[src/rtl/qpsk_mapper_preambula_if.sv]
// Bus between the preamble ROM builder, the QPSK mapper and the IFFT loader.
// Handshake: a transfer happens on a rising edge where valid and ready are both 1;
// valid never depends on ready, and a producer holds its data while ready is low.
interface qpsk_mapper_preambula_if #(
  parameter int DATA_WIDTH = 16,
  parameter int IDX_WIDTH  = 7
);
  logic                         enable;
  logic [1:0]                   bit_in;
  logic                         valid_in;
  logic                         ready_out;
  logic signed [DATA_WIDTH-1:0] i_out;
  logic signed [DATA_WIDTH-1:0] q_out;
  logic                         valid_out;
  logic                         ready_in;
  logic [IDX_WIDTH-1:0]         sym_idx;
  logic                         sop_out;
  logic                         eop_out;
  logic [7:0]                   frame_cnt;
  logic [1:0]                   dbg_count;

  modport master (
    output enable, bit_in, valid_in, ready_in,
    input  ready_out, i_out, q_out, valid_out, sym_idx, sop_out, eop_out,
           frame_cnt, dbg_count
  );

  modport slave (
    input  enable, bit_in, valid_in, ready_in,
    output ready_out, i_out, q_out, valid_out, sym_idx, sop_out, eop_out,
           frame_cnt, dbg_count
  );
endinterface

[src/rtl/qpsk_mapper_preambula.sv]
// Gray-maps 2-bit preamble pairs to QPSK I/Q samples and buffers them in a
// 2-entry FIFO tagged with subcarrier index and start/end-of-symbol flags.
module qpsk_mapper_preambula #(
  parameter int DATA_WIDTH = 16,
  parameter int AMP        = 11585,
  parameter int N_SYM      = 64,
  parameter int IDX_WIDTH  = 7
) (
  input  logic                     clock,
  input  logic                     reset,
  qpsk_mapper_preambula_if.slave   bus
);

  typedef struct packed {
    logic [DATA_WIDTH-1:0] i;
    logic [DATA_WIDTH-1:0] q;
    logic [IDX_WIDTH-1:0]  idx;
    logic                  sop;
    logic                  eop;
  } entry_t;

  localparam logic [DATA_WIDTH-1:0] AMP_P    = DATA_WIDTH'(AMP);
  localparam logic [DATA_WIDTH-1:0] AMP_N    = ~AMP_P + DATA_WIDTH'(1);
  localparam logic [IDX_WIDTH-1:0]  LAST_IDX = IDX_WIDTH'(N_SYM - 1);

  logic [1:0]           r_count;
  entry_t               r_head;
  entry_t               r_tail;
  logic [IDX_WIDTH-1:0] r_wr_idx;
  logic [7:0]           r_frame_cnt;

  logic                 w_ready;
  logic                 w_push;
  logic                 w_pop;
  entry_t               w_new;
  logic [1:0]           w_count_nxt;
  entry_t               w_head_nxt;
  entry_t               w_tail_nxt;
  logic [IDX_WIDTH-1:0] w_wr_idx_nxt;

  // ready_out looks only at registered occupancy, never at ready_in
  assign w_ready = bus.enable && (r_count != 2'd2);
  assign w_push  = bus.valid_in && w_ready;
  assign w_pop   = (r_count != 2'd0) && bus.ready_in;

  // bit 0 -> sign of I, bit 1 -> sign of Q, 1 means negative
  always_comb begin
    w_new     = '0;
    w_new.i   = bus.bit_in[0] ? AMP_N : AMP_P;
    w_new.q   = bus.bit_in[1] ? AMP_N : AMP_P;
    w_new.idx = r_wr_idx;
    w_new.sop = (r_wr_idx == '0);
    w_new.eop = (r_wr_idx == LAST_IDX);
  end

  always_comb begin
    w_wr_idx_nxt = r_wr_idx;
    if (w_push) begin
      w_wr_idx_nxt = (r_wr_idx == LAST_IDX) ? '0 : r_wr_idx + IDX_WIDTH'(1);
    end
  end

  // Head entry always drives the outputs, so it is left untouched when the
  // buffer empties; that gives the hold-last-value behaviour for free.
  always_comb begin
    w_count_nxt = r_count;
    w_head_nxt  = r_head;
    w_tail_nxt  = r_tail;
    case (r_count)
      2'd0: begin
        if (w_push) begin
          w_head_nxt  = w_new;
          w_count_nxt = 2'd1;
        end
      end
      2'd1: begin
        case ({w_push, w_pop})
          2'b11: w_head_nxt = w_new;
          2'b10: begin
            w_tail_nxt  = w_new;
            w_count_nxt = 2'd2;
          end
          2'b01: w_count_nxt = 2'd0;
          default: ;
        endcase
      end
      2'd2: begin
        if (w_pop) begin
          w_head_nxt  = r_tail;
          w_count_nxt = 2'd1;
        end
      end
      default: w_count_nxt = 2'd0;
    endcase
  end

  always_ff @(posedge clock or negedge reset) begin
    if (!reset) begin
      r_count     <= 2'd0;
      r_head      <= '0;
      r_tail      <= '0;
      r_wr_idx    <= '0;
      r_frame_cnt <= 8'd0;
    end else begin
      r_count  <= w_count_nxt;
      r_head   <= w_head_nxt;
      r_tail   <= w_tail_nxt;
      r_wr_idx <= w_wr_idx_nxt;
      if (w_pop && r_head.eop) begin
        r_frame_cnt <= r_frame_cnt + 8'd1;
      end
    end
  end

  assign bus.ready_out = w_ready;
  assign bus.valid_out = (r_count != 2'd0);
  assign bus.i_out     = r_head.i;
  assign bus.q_out     = r_head.q;
  assign bus.sym_idx   = r_head.idx;
  assign bus.sop_out   = r_head.sop;
  assign bus.eop_out   = r_head.eop;
  assign bus.frame_cnt = r_frame_cnt;
  assign bus.dbg_count = r_count;

endmodule

[src/flat_wrapper.sv]
// flat-port wrapper written by rule: the top's interface ports become plain ports
module qpsk_mapper_preambula_flat 
#(
  parameter int DATA_WIDTH = 16,
  parameter int AMP        = 11585,
  parameter int N_SYM      = 64,
  parameter int IDX_WIDTH  = 7
)
  (clock, reset, bus_enable, bus_bit_in, bus_valid_in, bus_ready_in, bus_ready_out, bus_i_out, bus_q_out, bus_valid_out, bus_sym_idx, bus_sop_out, bus_eop_out, bus_frame_cnt, bus_dbg_count);
  qpsk_mapper_preambula_if #(.DATA_WIDTH(DATA_WIDTH), .IDX_WIDTH(IDX_WIDTH)) bus_i ();
  input  logic clock;
  input  logic reset;
  input wire logic [$bits(bus_i.enable)-1:0] bus_enable;
  input wire logic [$bits(bus_i.bit_in)-1:0] bus_bit_in;
  input wire logic [$bits(bus_i.valid_in)-1:0] bus_valid_in;
  input wire logic [$bits(bus_i.ready_in)-1:0] bus_ready_in;
  output wire logic [$bits(bus_i.ready_out)-1:0] bus_ready_out;
  output wire logic [$bits(bus_i.i_out)-1:0] bus_i_out;
  output wire logic [$bits(bus_i.q_out)-1:0] bus_q_out;
  output wire logic [$bits(bus_i.valid_out)-1:0] bus_valid_out;
  output wire logic [$bits(bus_i.sym_idx)-1:0] bus_sym_idx;
  output wire logic [$bits(bus_i.sop_out)-1:0] bus_sop_out;
  output wire logic [$bits(bus_i.eop_out)-1:0] bus_eop_out;
  output wire logic [$bits(bus_i.frame_cnt)-1:0] bus_frame_cnt;
  output wire logic [$bits(bus_i.dbg_count)-1:0] bus_dbg_count;
  assign bus_i.enable = bus_enable;
  assign bus_i.bit_in = bus_bit_in;
  assign bus_i.valid_in = bus_valid_in;
  assign bus_i.ready_in = bus_ready_in;
  assign bus_ready_out = bus_i.ready_out;
  assign bus_i_out = bus_i.i_out;
  assign bus_q_out = bus_i.q_out;
  assign bus_valid_out = bus_i.valid_out;
  assign bus_sym_idx = bus_i.sym_idx;
  assign bus_sop_out = bus_i.sop_out;
  assign bus_eop_out = bus_i.eop_out;
  assign bus_frame_cnt = bus_i.frame_cnt;
  assign bus_dbg_count = bus_i.dbg_count;
  qpsk_mapper_preambula #(.DATA_WIDTH(DATA_WIDTH), .AMP(AMP), .N_SYM(N_SYM), .IDX_WIDTH(IDX_WIDTH)) u_core (.clock(clock), .reset(reset), .bus(bus_i));
endmodule
[config.mk]
export PLATFORM = ihp-sg13g2
export DESIGN_NAME = qpsk_mapper_preambula_flat
export DESIGN_NICKNAME = d
export VERILOG_FILES = /design/src/rtl/qpsk_mapper_preambula_if.sv /design/src/rtl/qpsk_mapper_preambula.sv /design/src/flat_wrapper.sv
export SDC_FILE = /design/constraint.sdc
export NUM_CORES = 1
export LEC_CHECK = 0
export ABC_AREA = 0
export BUFFER_PORTS_ARGS = -buffer_cell sg13g2_buf_2
export CORE_MARGIN = 25
export CORE_UTILIZATION = 45
export DETAILED_ROUTE_END_ITERATION = 6
export GPL_TIMING_DRIVEN = 0
export HOLD_SLACK_MARGIN = 0.15
export PLACE_DENSITY_LB_ADDON = 0.3
export SYNTH_ARGS = -nofsm -noshare
export SYNTH_HDL_FRONTEND = slang
export SYNTH_SLANG_ARGS = --single-unit
[constraint.sdc]
create_clock -name clock -period 2.7 [get_ports clock]
set_clock_uncertainty 0.2 [all_clocks]
set_input_delay 0.27 -clock clock [delete_from_list [all_inputs] [get_ports clock]]
set_output_delay 0.27 -clock clock [all_outputs]
set_load 0.05 [all_outputs]
# After elaboration in Yosys (flattened, before gate mapping)
# Cells that the tools add are included.
op_classes:
  n_addsub: 2
  n_eq_ne: 11
  muxes: 11
  reduce_logical: 11
op_table:
  columns: ["operator", "count"]
  rows:
  - ["41-bit 2-to-1 mux", 3]
  - ["41-bit case mux with 3 select lines", 1]
  - ["16-bit 2-to-1 mux", 2]
  - ["8-bit by 1-bit adder with 8-bit output, second input constant", 1]
  - ["7-bit by 1-bit adder with 7-bit output, second input constant", 1]
  - ["7-bit by 6-bit == test with 1-bit output, second input constant", 1]
  - ["7-bit zero test", 1]
  - ["7-bit 2-to-1 mux", 1]
  - ["2-bit == test, second input constant", 3]
  - ["2-bit case mux with 3 select lines", 1]
  - ["2-bit by 1-bit == test with 1-bit output, second input constant", 2]
  - ["1-bit logical AND", 4]
  - ["2-bit 2-to-1 mux", 2]
  - ["2-bit by 1-bit != test with 1-bit output, second input constant", 2]
  - ["2-bit != test, second input constant", 2]
  - ["2-bit case mux with 2 select lines", 1]
  - ["4-bit AND reduction", 1]
  - ["3-bit by 2-bit != test with 1-bit output, second input constant", 1]
  - ["3-bit AND reduction", 1]
  - ["3-bit nonzero test", 1]
  - ["2-bit zero test", 1]
  - ["2-bit AND reduction", 1]
  - ["2-bit nonzero test", 1]
word_totals:
  reg_bits: 99
  in_bits: 7
  out_inout_bits: 53
  elab_cells: 48

# Logic depth before layout (Yosys ltp)
# Gate-level depths: netlist of run 1.
logic_depth:
  depth_word: 6
  depth_mapped: 6
  depth_no_buf: 4

# Worst setup path after synthesis of run 1
# OpenSTA, ideal clock, no wires.
synth_path:
  path_type: "register to register"
  from: "register u_core.r_count[1] (netlist: u_core.bus.dbg_count[1])"
  to: "register u_core.r_head, in the netlist u_core.bus.sym_idx[4]"
  setup_time_ns: 0.123
  t_arrival_ns: 1.019
  required_time_ns: 2.377
  setup_slack_ns: 1.358
  stages_incl_launch_ff: 5
  path_buffers: 1
  synth_period_minus_slack_ns: 1.342
  path_cell_list: "dfrbpq_1 nor2b_2 buf_2 mux2_1 mux2_1"
synth_via:
  elab_chain_len: 6
  elab_cells_between_ends: 15
  classes_between: "eq/ne (7); mux (1); reduce/logical (7)"
synth_rtl:
  columns: ["element", "line_no", "text"]
  rows:
  - ["start: declaration", "qpsk_mapper_preambula.sv:26", "logic [1:0] r_count;"]
  - ["start signal: assignment", "qpsk_mapper_preambula.sv:105", "r_count <= w_count_nxt;"]
  - ["2-bit != test", "qpsk_mapper_preambula.sv:42", "assign w_ready = bus.enable && (r_count != 2'd2);"]
  - ["1-bit logical AND", "qpsk_mapper_preambula.sv:42", null]
  - ["1-bit logical AND", "qpsk_mapper_preambula.sv:43", "assign w_push = bus.valid_in && w_ready;"]
  - ["2-bit == test", "qpsk_mapper_preambula.sv:77", "case ({w_push, w_pop})"]
  - ["2-bit != test (no source line)", null, null]
  - ["4-bit AND reduction (no source line)", null, null]
  - ["end signal: assignment", "qpsk_mapper_preambula.sv:106", "r_head <= w_head_nxt;"]
  - ["end: declaration", "qpsk_mapper_preambula.sv:27", "entry_t r_head;"]
# Parallel ways exist; a longest one is shown, timed or not.
# A chain may end at the register's enable or synchronous reset.

# Worst setup path after layout of run 1
layout_path:
  from: "input port bus_ready_in"
  to: "register u_core.r_tail[23] (netlist bit)"
layout_via:
  elab_chain_len: 3
layout_rtl:
  columns: ["element", "line_no", "text"]
  rows:
  - ["start: declaration", "flat_wrapper.sv:16", "input wire logic [$bits(bus_i.ready_in)-1:0] bus_ready_in;"]
  - ["1-bit logical AND", "qpsk_mapper_preambula.sv:44", "assign w_pop = (r_count != 2'd0) && bus.ready_in;"]
  - ["2-bit == test", "qpsk_mapper_preambula.sv:77", null]
  - ["2-bit AND reduction (no source line)", null, null]
  - ["end signal: assignment", "qpsk_mapper_preambula.sv:107", "r_tail <= w_tail_nxt;"]
  - ["end: declaration", "qpsk_mapper_preambula.sv:28", "entry_t r_tail;"]
# Every way passes these cells.

==> results of run 1 <==
## state kept, by name, summed over array words and instances, names as in the netlist
register	count
u_core.bus.dbg_count	2
u_core.bus.q_out	3
u_core.r_wr_idx	7
u_core.bus.i_out	2
u_core.bus.sym_idx	7
u_core.bus.eop_out	1
u_core.bus.frame_cnt	8
u_core.r_tail	14
u_core.bus.sop_out	1
## worst reg2reg max path, delay by kind of cell (launching register included)
family	cells	stage delay [ns]
buffers and inverters	5	0.96
AND/OR/NAND/NOR	2	0.29
flip-flops	1	0.21
multiplexers	1	0.22
## area by class of cell
class                      instances  area (um2)  area share [%]
sequential                        45        2200            41.6
clock inverter                     3        16.3           0.308
clock buffer                       9         131            2.46
inverter                           9        49.0           0.923
buffer                            31         276            5.20
multi-input combinational        104        1330            25.1
timing repair buffer             114        1300            24.5
## cells by family (layout without fill, tap and decap cells)
logic type	Yosys count	count (layout)	synth area share, %
flops	45	45	57.1
buf+inv	40	166	8.41
compound gates	14	14	3.80
xor+xnor	14	14	5.26
mux	31	31	14.6
simple gates	45	45	10.9
## placed cells by master, fill, tap and decap left out
cell            n
nor2b_2         1
dlygate4sd3_1  40
nand4_1         3
nor3_2          1
nor2_1          8
nand2_1        12
a21o_1          1
nand3_1         4
and4_1          2
a22oi_1         3
buf_4           9
buf_8           3
inv_1          12
mux2_1         31
nor2_2          1
nand3b_1        1
a21oi_1         5
or3_1           2
xnor2_1        10
xor2_1          4
nor4_1          1
buf_2          60
dfrbpq_1       45
nand2b_1        2
a21oi_2         2
or2_1           2
buf_1          42
or4_1           1
o21ai_1         3
and2_1          2
nor3_1          2
## routing by layer
metal	wire (um)	up-vias	GRT usage [%]
Metal4	66	0	0
Metal2	4780	756	15.7
Metal1	-	902	-
Metal5	0	-	0
Metal3	3320	14	8.35
## how the worst min path moves through the flow
stage | cells after the start | startpoint | endpoint
2_1_floorplan | 1 | u_core.r_wr_idx[6]$_DFFE_PN0P_ | u_core.r_wr_idx[6]$_DFFE_PN0P_
3_3_place_gp | 1 | u_core.bus.frame_cnt[7]$_DFFE_PN0P_ | u_core.bus.frame_cnt[7]$_DFFE_PN0P_
3_5_place_dp | 1 | u_core.bus.frame_cnt[7]$_DFFE_PN0P_ | u_core.bus.frame_cnt[7]$_DFFE_PN0P_
4_1_cts | 2 | u_core.bus.frame_cnt[0]$_DFFE_PN0P_ | u_core.bus.frame_cnt[0]$_DFFE_PN0P_
5_1_grt | 1 | u_core.r_tail[2]$_DFFE_PN0P_ | u_core.r_tail[2]$_DFFE_PN0P_
6_report | 1 | u_core.r_tail[2]$_DFFE_PN0P_ | u_core.r_tail[2]$_DFFE_PN0P_
## power by group
group | internal, mW | switching, mW
logic | 0.475 | 0.591
registers | 1.19 | 0.109
clock network | 0.126 | 0.145
## through the flow
step           utilization, %  hold slack, ns  instance area, um2  cells
2_1_floorplan               -          0.0734                3860    189
3_3_place_gp             52.6          0.0710                4400    248
3_5_place_dp             53.9          0.0717                4510    263
4_1_cts                  63.5           0.151                5310    315
5_1_grt                  63.5           0.166                5310    315
6_report                 63.5           0.148                5310    315
## what timing repair did
action	4_1_cts	5_1_grt
gates resized for setup	0	0
hold endpoints to repair	39	0
hold buffers	40	0
==> impl_metrics.yaml, run 1 <==
critical_path:
  slowest_delay_ns: 0.38
  cp_top_family: "buffers and inverters"
  crit_arrival_ns: 1.97
  crit_cells: 8
  crit_buf_inv: 5
  required_ns: 2.61
  path_class: "in -> reg"
  critPathCaptureType: "register"
  reg2regPathDepth: 8
  regToRegSetupSlack_ns: 0.71
  crit_end: "u_core.r_tail[23]$_DFFE_PN0P_"
  rr_startpoint: "u_core.bus.dbg_count[0]$_DFFE_PN0P_"
  cp-startpoint: "bus_ready_in"
  crit_slowest_cell: "dlygate4sd3_1"
  startpoint_type: "input port"
  crit_fanout: 8
  cp_cell_sequence: "dlygate4sd3_1 > buf_2 > nand2b_1 > nor2_2 > buf_8 > buf_1 > mux2_1 > dlygate4sd3_1"
  r2r-end: "u_core.r_tail[23]$_DFFE_PN0P_"
  crit_top_cell: "dlygate4sd3_1"
final_layout:
  syn_to_final_growth_pct: 37.4
  antenna_cells: 0
  nFillCells: 414
  fin_nets: 321
  drive_gt1_share_pct: 24.4
sta:
  worst_slew_pin_slew_ns: 0.248
  rsz0062_at_grt: "false"
  fin_crit_sh_pct: 76.1
  finalMaxSlewViolations: 0
  drv_fanout: 0
  clock.fmax_ghz: 0.487
  hold_violations: 0
  period_needed_ns: 2.05
  setup_viol_count_final: 0
  maxSlewHeadroom_pct: 90.1
  postLayoutSetupSlackWorst_ns: 0.646
  fin_tns_setup_ns: 0
logic_synthesis:
  yosys.cell_count.top_type: "dfrbpq_1"
  yosysWarnings: 1
  synth_largest_area_cell: "dfrbpq_1"
  yosysSeqAreaShare_pct: 57.1
  yosys-top-cells-count: "dfrbpq_1, mux2_1, buf_1"
  syn_avg_cell_area_um2: 20.4
  synthCells: 189
  synth_top_area_share_pct: 57.1
  syn_nets: 196
  synth_area_um2: 3860
  ys_seq_elements: 45
  ys.flop_type: "dfrbpq_1"
  synth.area.top_cells: "dfrbpq_1, mux2_1, buf_1"
  ys_types: 29
floorplan:
  ios: 60
  core_um2: 8360
  dieArea_um2: 20300
  rows: 24
  die_height_um: 143
  fp.dieW_um: 143
  taps: 0
  start_util_pct: 46.2
power:
  total_power_mw: 2.63
  powerDensity_nw_per_um2: 496
  power.leakage_nw: 233
  peakVddDrop_mv: 6.61
routing:
  dr.pass1.iters: 4
  vias_per_cell: 5.31
  wl_per_cell_um: 25.9
  dr_total_vias: 1672
  drtAntennaViolNets: 0
  wl_um: 8160
  drtIter0Drc: 102
  remaining_drc_errors: 0
placed_design:
  place_hpwl_um: 5920
  dpl_worst_slack_ns: 1.10
  gp_congestion: 0.533
  numPortBuffers: 59
global_route:
  grtUsageTotal_pct: 5.78
  antenna_found_initial: 0
  gr-total-overflow: 0
  grt_max_degree: 9
  grt_pass1_vias: 1813
  grt_pass1_wl_um: 12500
clock_network:
  cts_tree: "built"
  cts_setup_buffers: 0
  cts_root_buf: "buf_4"
  clk_pin_slew_worst_paths_ns: 0.04
  htreeDepth: 3
  cts_buffers: 9
  cts_buffer_depth: 2
  cts.sink_count: 45
  clkLatencyLatePin_ns: 0.23
run_status:
  status: "complete, no violations"
job:
  drv_cap: 0
min_path:
  hold_path_class: "reg -> reg"
Note: power is estimated with default switching activity, not from simulation.
==> inputs of run 2 (changes only) <==
Clock period 2.7 ns to 2.1 ns, I/O delays scaled along.
==> run 2 against run 1 <==
  * Count of clock-buffer cells in the layout stayed put
  * Highest routed layer unchanged
  * Sequential cell count unchanged
  * Hold slack is essentially flat
  * Power grew 29%
  * Critical path depth down 1
  * Clock power grew 29%
  * Sequential power grew 28%
  * Via count up 0.48%
  * Critical path type unchanged
==> impl_metrics.yaml, run 2 (same netlist as run 1, synthesis figures left out) <==
final_layout:
  syn_to_final_growth_pct: 39.1
  final_cell_mix: "buf_2, dfrbpq_1, dlygate4sd3_1"
  nFillCells: 400
  design_area_um2: 5370
  drive_gt1_share_pct: 24.5
  antenna_cells: 0
  fin_nets: 325
  largest_register_ffs: 14
  regMostFlops: "u_core.r_tail"
  final_common_cell: "buf_2"
power:
  powerDensity_nw_per_um2: 631
  power_frac_seq_pct: 49.2
  power.leakage_nw: 232
  switchingPower_mw: 1.08
  switching_share_pct: 32.0
  internal_power_mw: 2.31
  peakVddDrop_mv: 7.69
  combPwrFrac_pct: 40.5
  clkPwrFrac_pct: 10.3
placed_design:
  numPortBuffers: 59
  gp_congestion: 0.533
  place_area_um2: 4510
  place_hpwl_um: 5920
clock_network:
  cts.sink_count: 45
  clkLatencyLatePin_ns: 0.23
  clk_pin_slew_worst_paths_ns: 0.04
  cts_buffers: 9
  cts_tree: "built"
  cts_setup_buffers: 0
  htreeDepth: 3
  cts_buffer_depth: 2
  cts_root_buf: "buf_4"
critical_path:
  required_ns: 2.02
  crit_arrival_ns: 1.90
  crit_fanout: 3
  critPathCaptureType: "register"
  startpoint_type: "input port"
  path_class: "in -> reg"
sta:
  finalMaxSlewViolations: 0
  fin_tns_setup_ns: 0
  setup_viol_count_final: 0
  worst_slew_pin_slew_ns: 0.241
  maxSlewHeadroom_pct: 90.4
  rsz0062_at_grt: "false"
  clock.fmax_ghz: 0.504
  period_needed_ns: 1.99
  hold_violations: 0
  drv_fanout: 0
  fin_crit_sh_pct: 94.5
routing:
  wl_um: 8260
  remaining_drc_errors: 0
  drtAntennaViolNets: 0
  vias_per_cell: 5.27
  dr.pass1.iters: 4
  wl_per_cell_um: 25.9
  dr_total_vias: 1680
  drtIter0Drc: 103
floorplan:
  start_util_pct: 46.2
  rows: 24
  ios: 60
  fp.dieW_um: 143
  dieArea_um2: 20300
  die_height_um: 143
  taps: 0
  core_um2: 8360
global_route:
  gr-total-overflow: 0
  grt_pass1_vias: 1822
  grtUsageTotal_pct: 5.84
  grt_max_degree: 9
  grt_pass1_wl_um: 12700
  antenna_found_initial: 0
run_status:
  status: "complete, no violations"
job:
  drv_cap: 0
min_path:
  hold_path_class: "reg -> reg"
-- run 2: changes by cell type in the layout (fill, tap and decap cells not counted) --
cell           previous run  this run
buf_1                    42        41
buf_2                    60        61
dlygate4sd3_1            40        44
-- run 2: power by group through the flow --
| stage | Sequential (mW) | Combinational, mW | Clock (mW) |
|---|---|---|---|
| after floorplan | 1.88 | 0.572 | 0 |
| after global placement | 1.70 | 1.07 | 0 |
| after detailed placement | 1.70 | 1.11 | 0 |
| after CTS | 1.66 | 1.38 | 0.354 |
| after global routing | 1.70 | 1.45 | 0.383 |
| final | 1.67 | 1.37 | 0.350 |
-- run 2: timing repair --
action,in CTS,in global routing
setup endpoints to repair,0,2
hold buffers,44,0
resized for setup,0,1
endpoints found under the hold margin,43,0
-- run 2: final timing paths --
kind,startpoint,endpoint,slack (ns),depth (start not counted)
max reg2reg,u_core.bus.dbg_count[0]$_DFFE_PN0P_,u_core.r_tail[23]$_DFFE_PN0P_,0.19,8
min,u_core.r_tail[2]$_DFFE_PN0P_,u_core.r_tail[2]$_DFFE_PN0P_,0.15,1
max in group asynchronous,reset,u_core.bus.i_out[13]$_DFFE_PN0P_,1.22,3
max,bus_valid_in,u_core.r_wr_idx[2]$_DFFE_PN0P_,0.11,7
min reg2reg,u_core.r_tail[2]$_DFFE_PN0P_,u_core.r_tail[2]$_DFFE_PN0P_,0.15,1
min in group asynchronous,reset,u_core.r_tail[9]$_DFFE_PN0P_,0.17,2
-- run 2: metrics by stage --
stage               hold slack [ns]  utilization [%]  instances  setup WS, ns  total power [mW]
floorplan                    0.0627                -        189         0.758              2.45
global placement             0.0710             52.6        248         0.787              2.77
detailed placement           0.0717             53.9        263         0.497              2.81
CTS                           0.151             64.2        319        0.0804              3.40
global route                  0.166             64.3        319        0.0431              3.53
finish                        0.148             64.3        319         0.115              3.39
-- run 2: layout make-up --
cell class | count | area, um2 | share of cell area [%]
multi-input combinational | 104 | 1330 | 24.8
buffer | 31 | 276 | 5.13
timing repair buffer | 118 | 1360 | 25.4
clock inverter | 3 | 16.3 | 0.304
sequential | 45 | 2200 | 41.0
clock buffer | 9 | 131 | 2.43
inverter | 9 | 49.0 | 0.912
-- run 2: layer usage --
metal   vias to the layer above  part of all wire (%)  GRT usage [%]  routed length, um
Metal2                      751                    59           16.0               4840
Metal4                        0                   1.3              0                108
Metal1                      909                     -              -                  -
Metal5                        -                     0              0                  0
Metal3                       20                    40           8.33               3320
-- run 2: worst max-delay path, cell delays in order --
cell and delay [ns]:
dlygate4sd3_1 0.36, buf_2 0.08, nand2_1 0.11, dlygate4sd3_1 0.44, nor3_1 0.19, xor2_1 0.15, dlygate4sd3_1 0.37
==> inputs of run 3 (changes only) <==
--- a/config.mk
+++ b/config.mk
@@ -8,4 +8,5 @@
 export ABC_AREA = 0
 export BUFFER_PORTS_ARGS = -buffer_cell sg13g2_buf_2
+export CORE_ASPECT_RATIO = 0.8
 export CORE_MARGIN = 25
 export CORE_UTILIZATION = 45
==> constraint.sdc (replaced) <==
create_clock -name clock -period 2.4 [get_ports clock]
set_clock_uncertainty 0.2 [all_clocks]
set_input_delay 0.6 -clock clock [delete_from_list [all_inputs] [get_ports clock]]
set_output_delay 0.6 -clock clock [all_outputs]
set_load 0.05 [all_outputs]
==> run 3 against run 2 <==
  * Cell area down 2.0%
  * Non-clock buffer count down 7
  * Sequential share of layout area up 0.83 points
  * Combinational power down 12%
  * Global-route usage down 0.21 points
  * Count of clock-buffer cells in the layout unchanged
  * Power down 13%
  * Critical path depth unchanged
  * Clock power down 13%
  * Cell count down 2.2%
  * Critical path type unchanged
  * Largest cell class unchanged
  * Highest routed layer unchanged
==> impl_metrics.yaml, run 3 (same netlist as run 1, synthesis figures left out) <==
run_status:
  status: "complete, no violations"
routing:
  dr.pass1.iters: 4
  dr_wl_metal3_um: 3360
  vias_per_cell: 5.33
  remaining_drc_errors: 0
  metal4_length_um: 65
  wl_per_cell_um: 25.9
  drtAntennaViolNets: 0
  drtIter0Drc: 85
  wl_metal2_um: 4640
  wl_um: 8070
  dr_total_vias: 1663
sta:
  timing.hold.ws_ns: 0.151
  drv_fanout: 0
  maxSlewHeadroom_pct: 88.8
  hold_violations: 0
  fin_crit_sh_pct: 85.2
  setup_viol_count_final: 0
  rsz0062_at_grt: "false"
  clock.fmax_ghz: 0.489
  worst_slew_pin_slew_ns: 0.280
  period_needed_ns: 2.04
  fin_tns_setup_ns: 0
  finalMaxSlewViolations: 0
global_route:
  grtUsageTotal_pct: 5.63
  grt_pass1_vias: 1795
  grt_pass1_wl_um: 12600
  antenna_found_initial: 0
  grt_max_degree: 9
  gr-total-overflow: 0
clock_network:
  cts.sink_count: 45
  cts_buffer_depth: 2
  cts_root_buf: "buf_4"
  cts_buffers: 9
  cts_tree: "built"
  clkLatencyLatePin_ns: 0.23
  clk_pin_slew_worst_paths_ns: 0.05
  cts_resized: 0
  htreeDepth: 3
floorplan:
  ios: 60
  rows: 21
  die_height_um: 133
  fp.dieW_um: 154
  dieArea_um2: 20400
  core_um2: 8150
  taps: 0
  start_util_pct: 47.4
placed_design:
  place_area_um2: 4500
  place_hpwl_um: 5700
  numPortBuffers: 59
  gp_congestion: 0.533
final_layout:
  syn_to_final_growth_pct: 36.4
  fin_nets: 318
  final_common_cell: "buf_2"
  final_cell_mix: "buf_2, dfrbpq_1, buf_1"
  nFillCells: 385
  largest_register_ffs: 14
  drive_gt1_share_pct: 24.7
  regMostFlops: "u_core.r_tail"
  design_area_um2: 5270
  antenna_cells: 0
critical_path:
  crit_arrival_ns: 1.96
  required_ns: 2.32
  crit_buf_inv: 4
  critPathCaptureType: "register"
  cp_top_family: "buffers and inverters"
  startpoint_type: "input port"
  slowest_delay_ns: 0.38
  crit_fanout: 8
  cp_cell_sequence: "buf_2 > nand3b_1 > nor2_2 > buf_8 > buf_1 > mux2_1 > dlygate4sd3_1"
  path_class: "in -> reg"
  crit_slowest_cell: "dlygate4sd3_1"
power:
  peakVddDrop_mv: 4.40
  total_power_mw: 2.96
  powerDensity_nw_per_um2: 563
  power.leakage_nw: 224
job:
  drv_cap: 0
min_path:
  hold_path_class: "reg -> reg"
## run 3: final timing paths
path	from	endpoint	slack (ns)	depth (start not counted)
hold / removal	u_core.r_wr_idx[2]$_DFFE_PN0P_	u_core.r_wr_idx[2]$_DFFE_PN0P_	0.15	1
setup / recovery	bus_enable	u_core.r_tail[8]$_DFFE_PN0P_	0.36	7
hold reg to reg	u_core.r_wr_idx[2]$_DFFE_PN0P_	u_core.r_wr_idx[2]$_DFFE_PN0P_	0.15	1
setup reg to reg	u_core.bus.dbg_count[0]$_DFFE_PN0P_	u_core.r_tail[8]$_DFFE_PN0P_	0.41	8
max in group asynchronous	reset	u_core.bus.sym_idx[2]$_DFFE_PN0P_	1.18	3
min in group asynchronous	reset	u_core.bus.q_out[13]$_DFFE_PN0P_	0.51	2
## run 3: cell type report
type                            count  area (um2)  area share [%]
Inverter                            9        49.0           0.930
Timing Repair Buffer              111        1260            23.9
Sequential cell                    45        2200            41.9
Clock inverter                      3        16.3           0.310
Multi-Input combinational cell    104        1330            25.3
Clock buffer                        9         131            2.48
Buffer                             31         276            5.24
## run 3: layer usage
layer / track usage, % / vias up / share of wire [%]
Metal1: - / 902 / -
Metal2: 14.7 / 752 / 57
Metal3: 8.53 / 9 / 42
Metal4: 0.0448 / 0 / 0.81
Metal5: 0 / - / 0
## run 3: what timing repair did
| item | in CTS | in global routing |
|---|---|---|
| setup buffers | 0 | 0 |
| hold buffers | 38 | 0 |
| endpoints found under the hold margin | 35 | 0 |
## run 3: metrics by stage
step | std cells | setup slack [ns] | util (%)
global route | 312 | 0.279 | 64.6
finish | 312 | 0.356 | 64.6
floorplan | 189 | 0.755 | -
detailed placement | 262 | 0.459 | 55.2
global placement | 248 | 0.708 | 53.9
CTS | 312 | 0.356 | 64.6
## run 3: report_power, final
| part | internal [mW] | switching (mW) |
|---|---|---|
| sequential | 1.34 | 0.120 |
| combinational | 0.541 | 0.663 |
| clock | 0.141 | 0.161 |
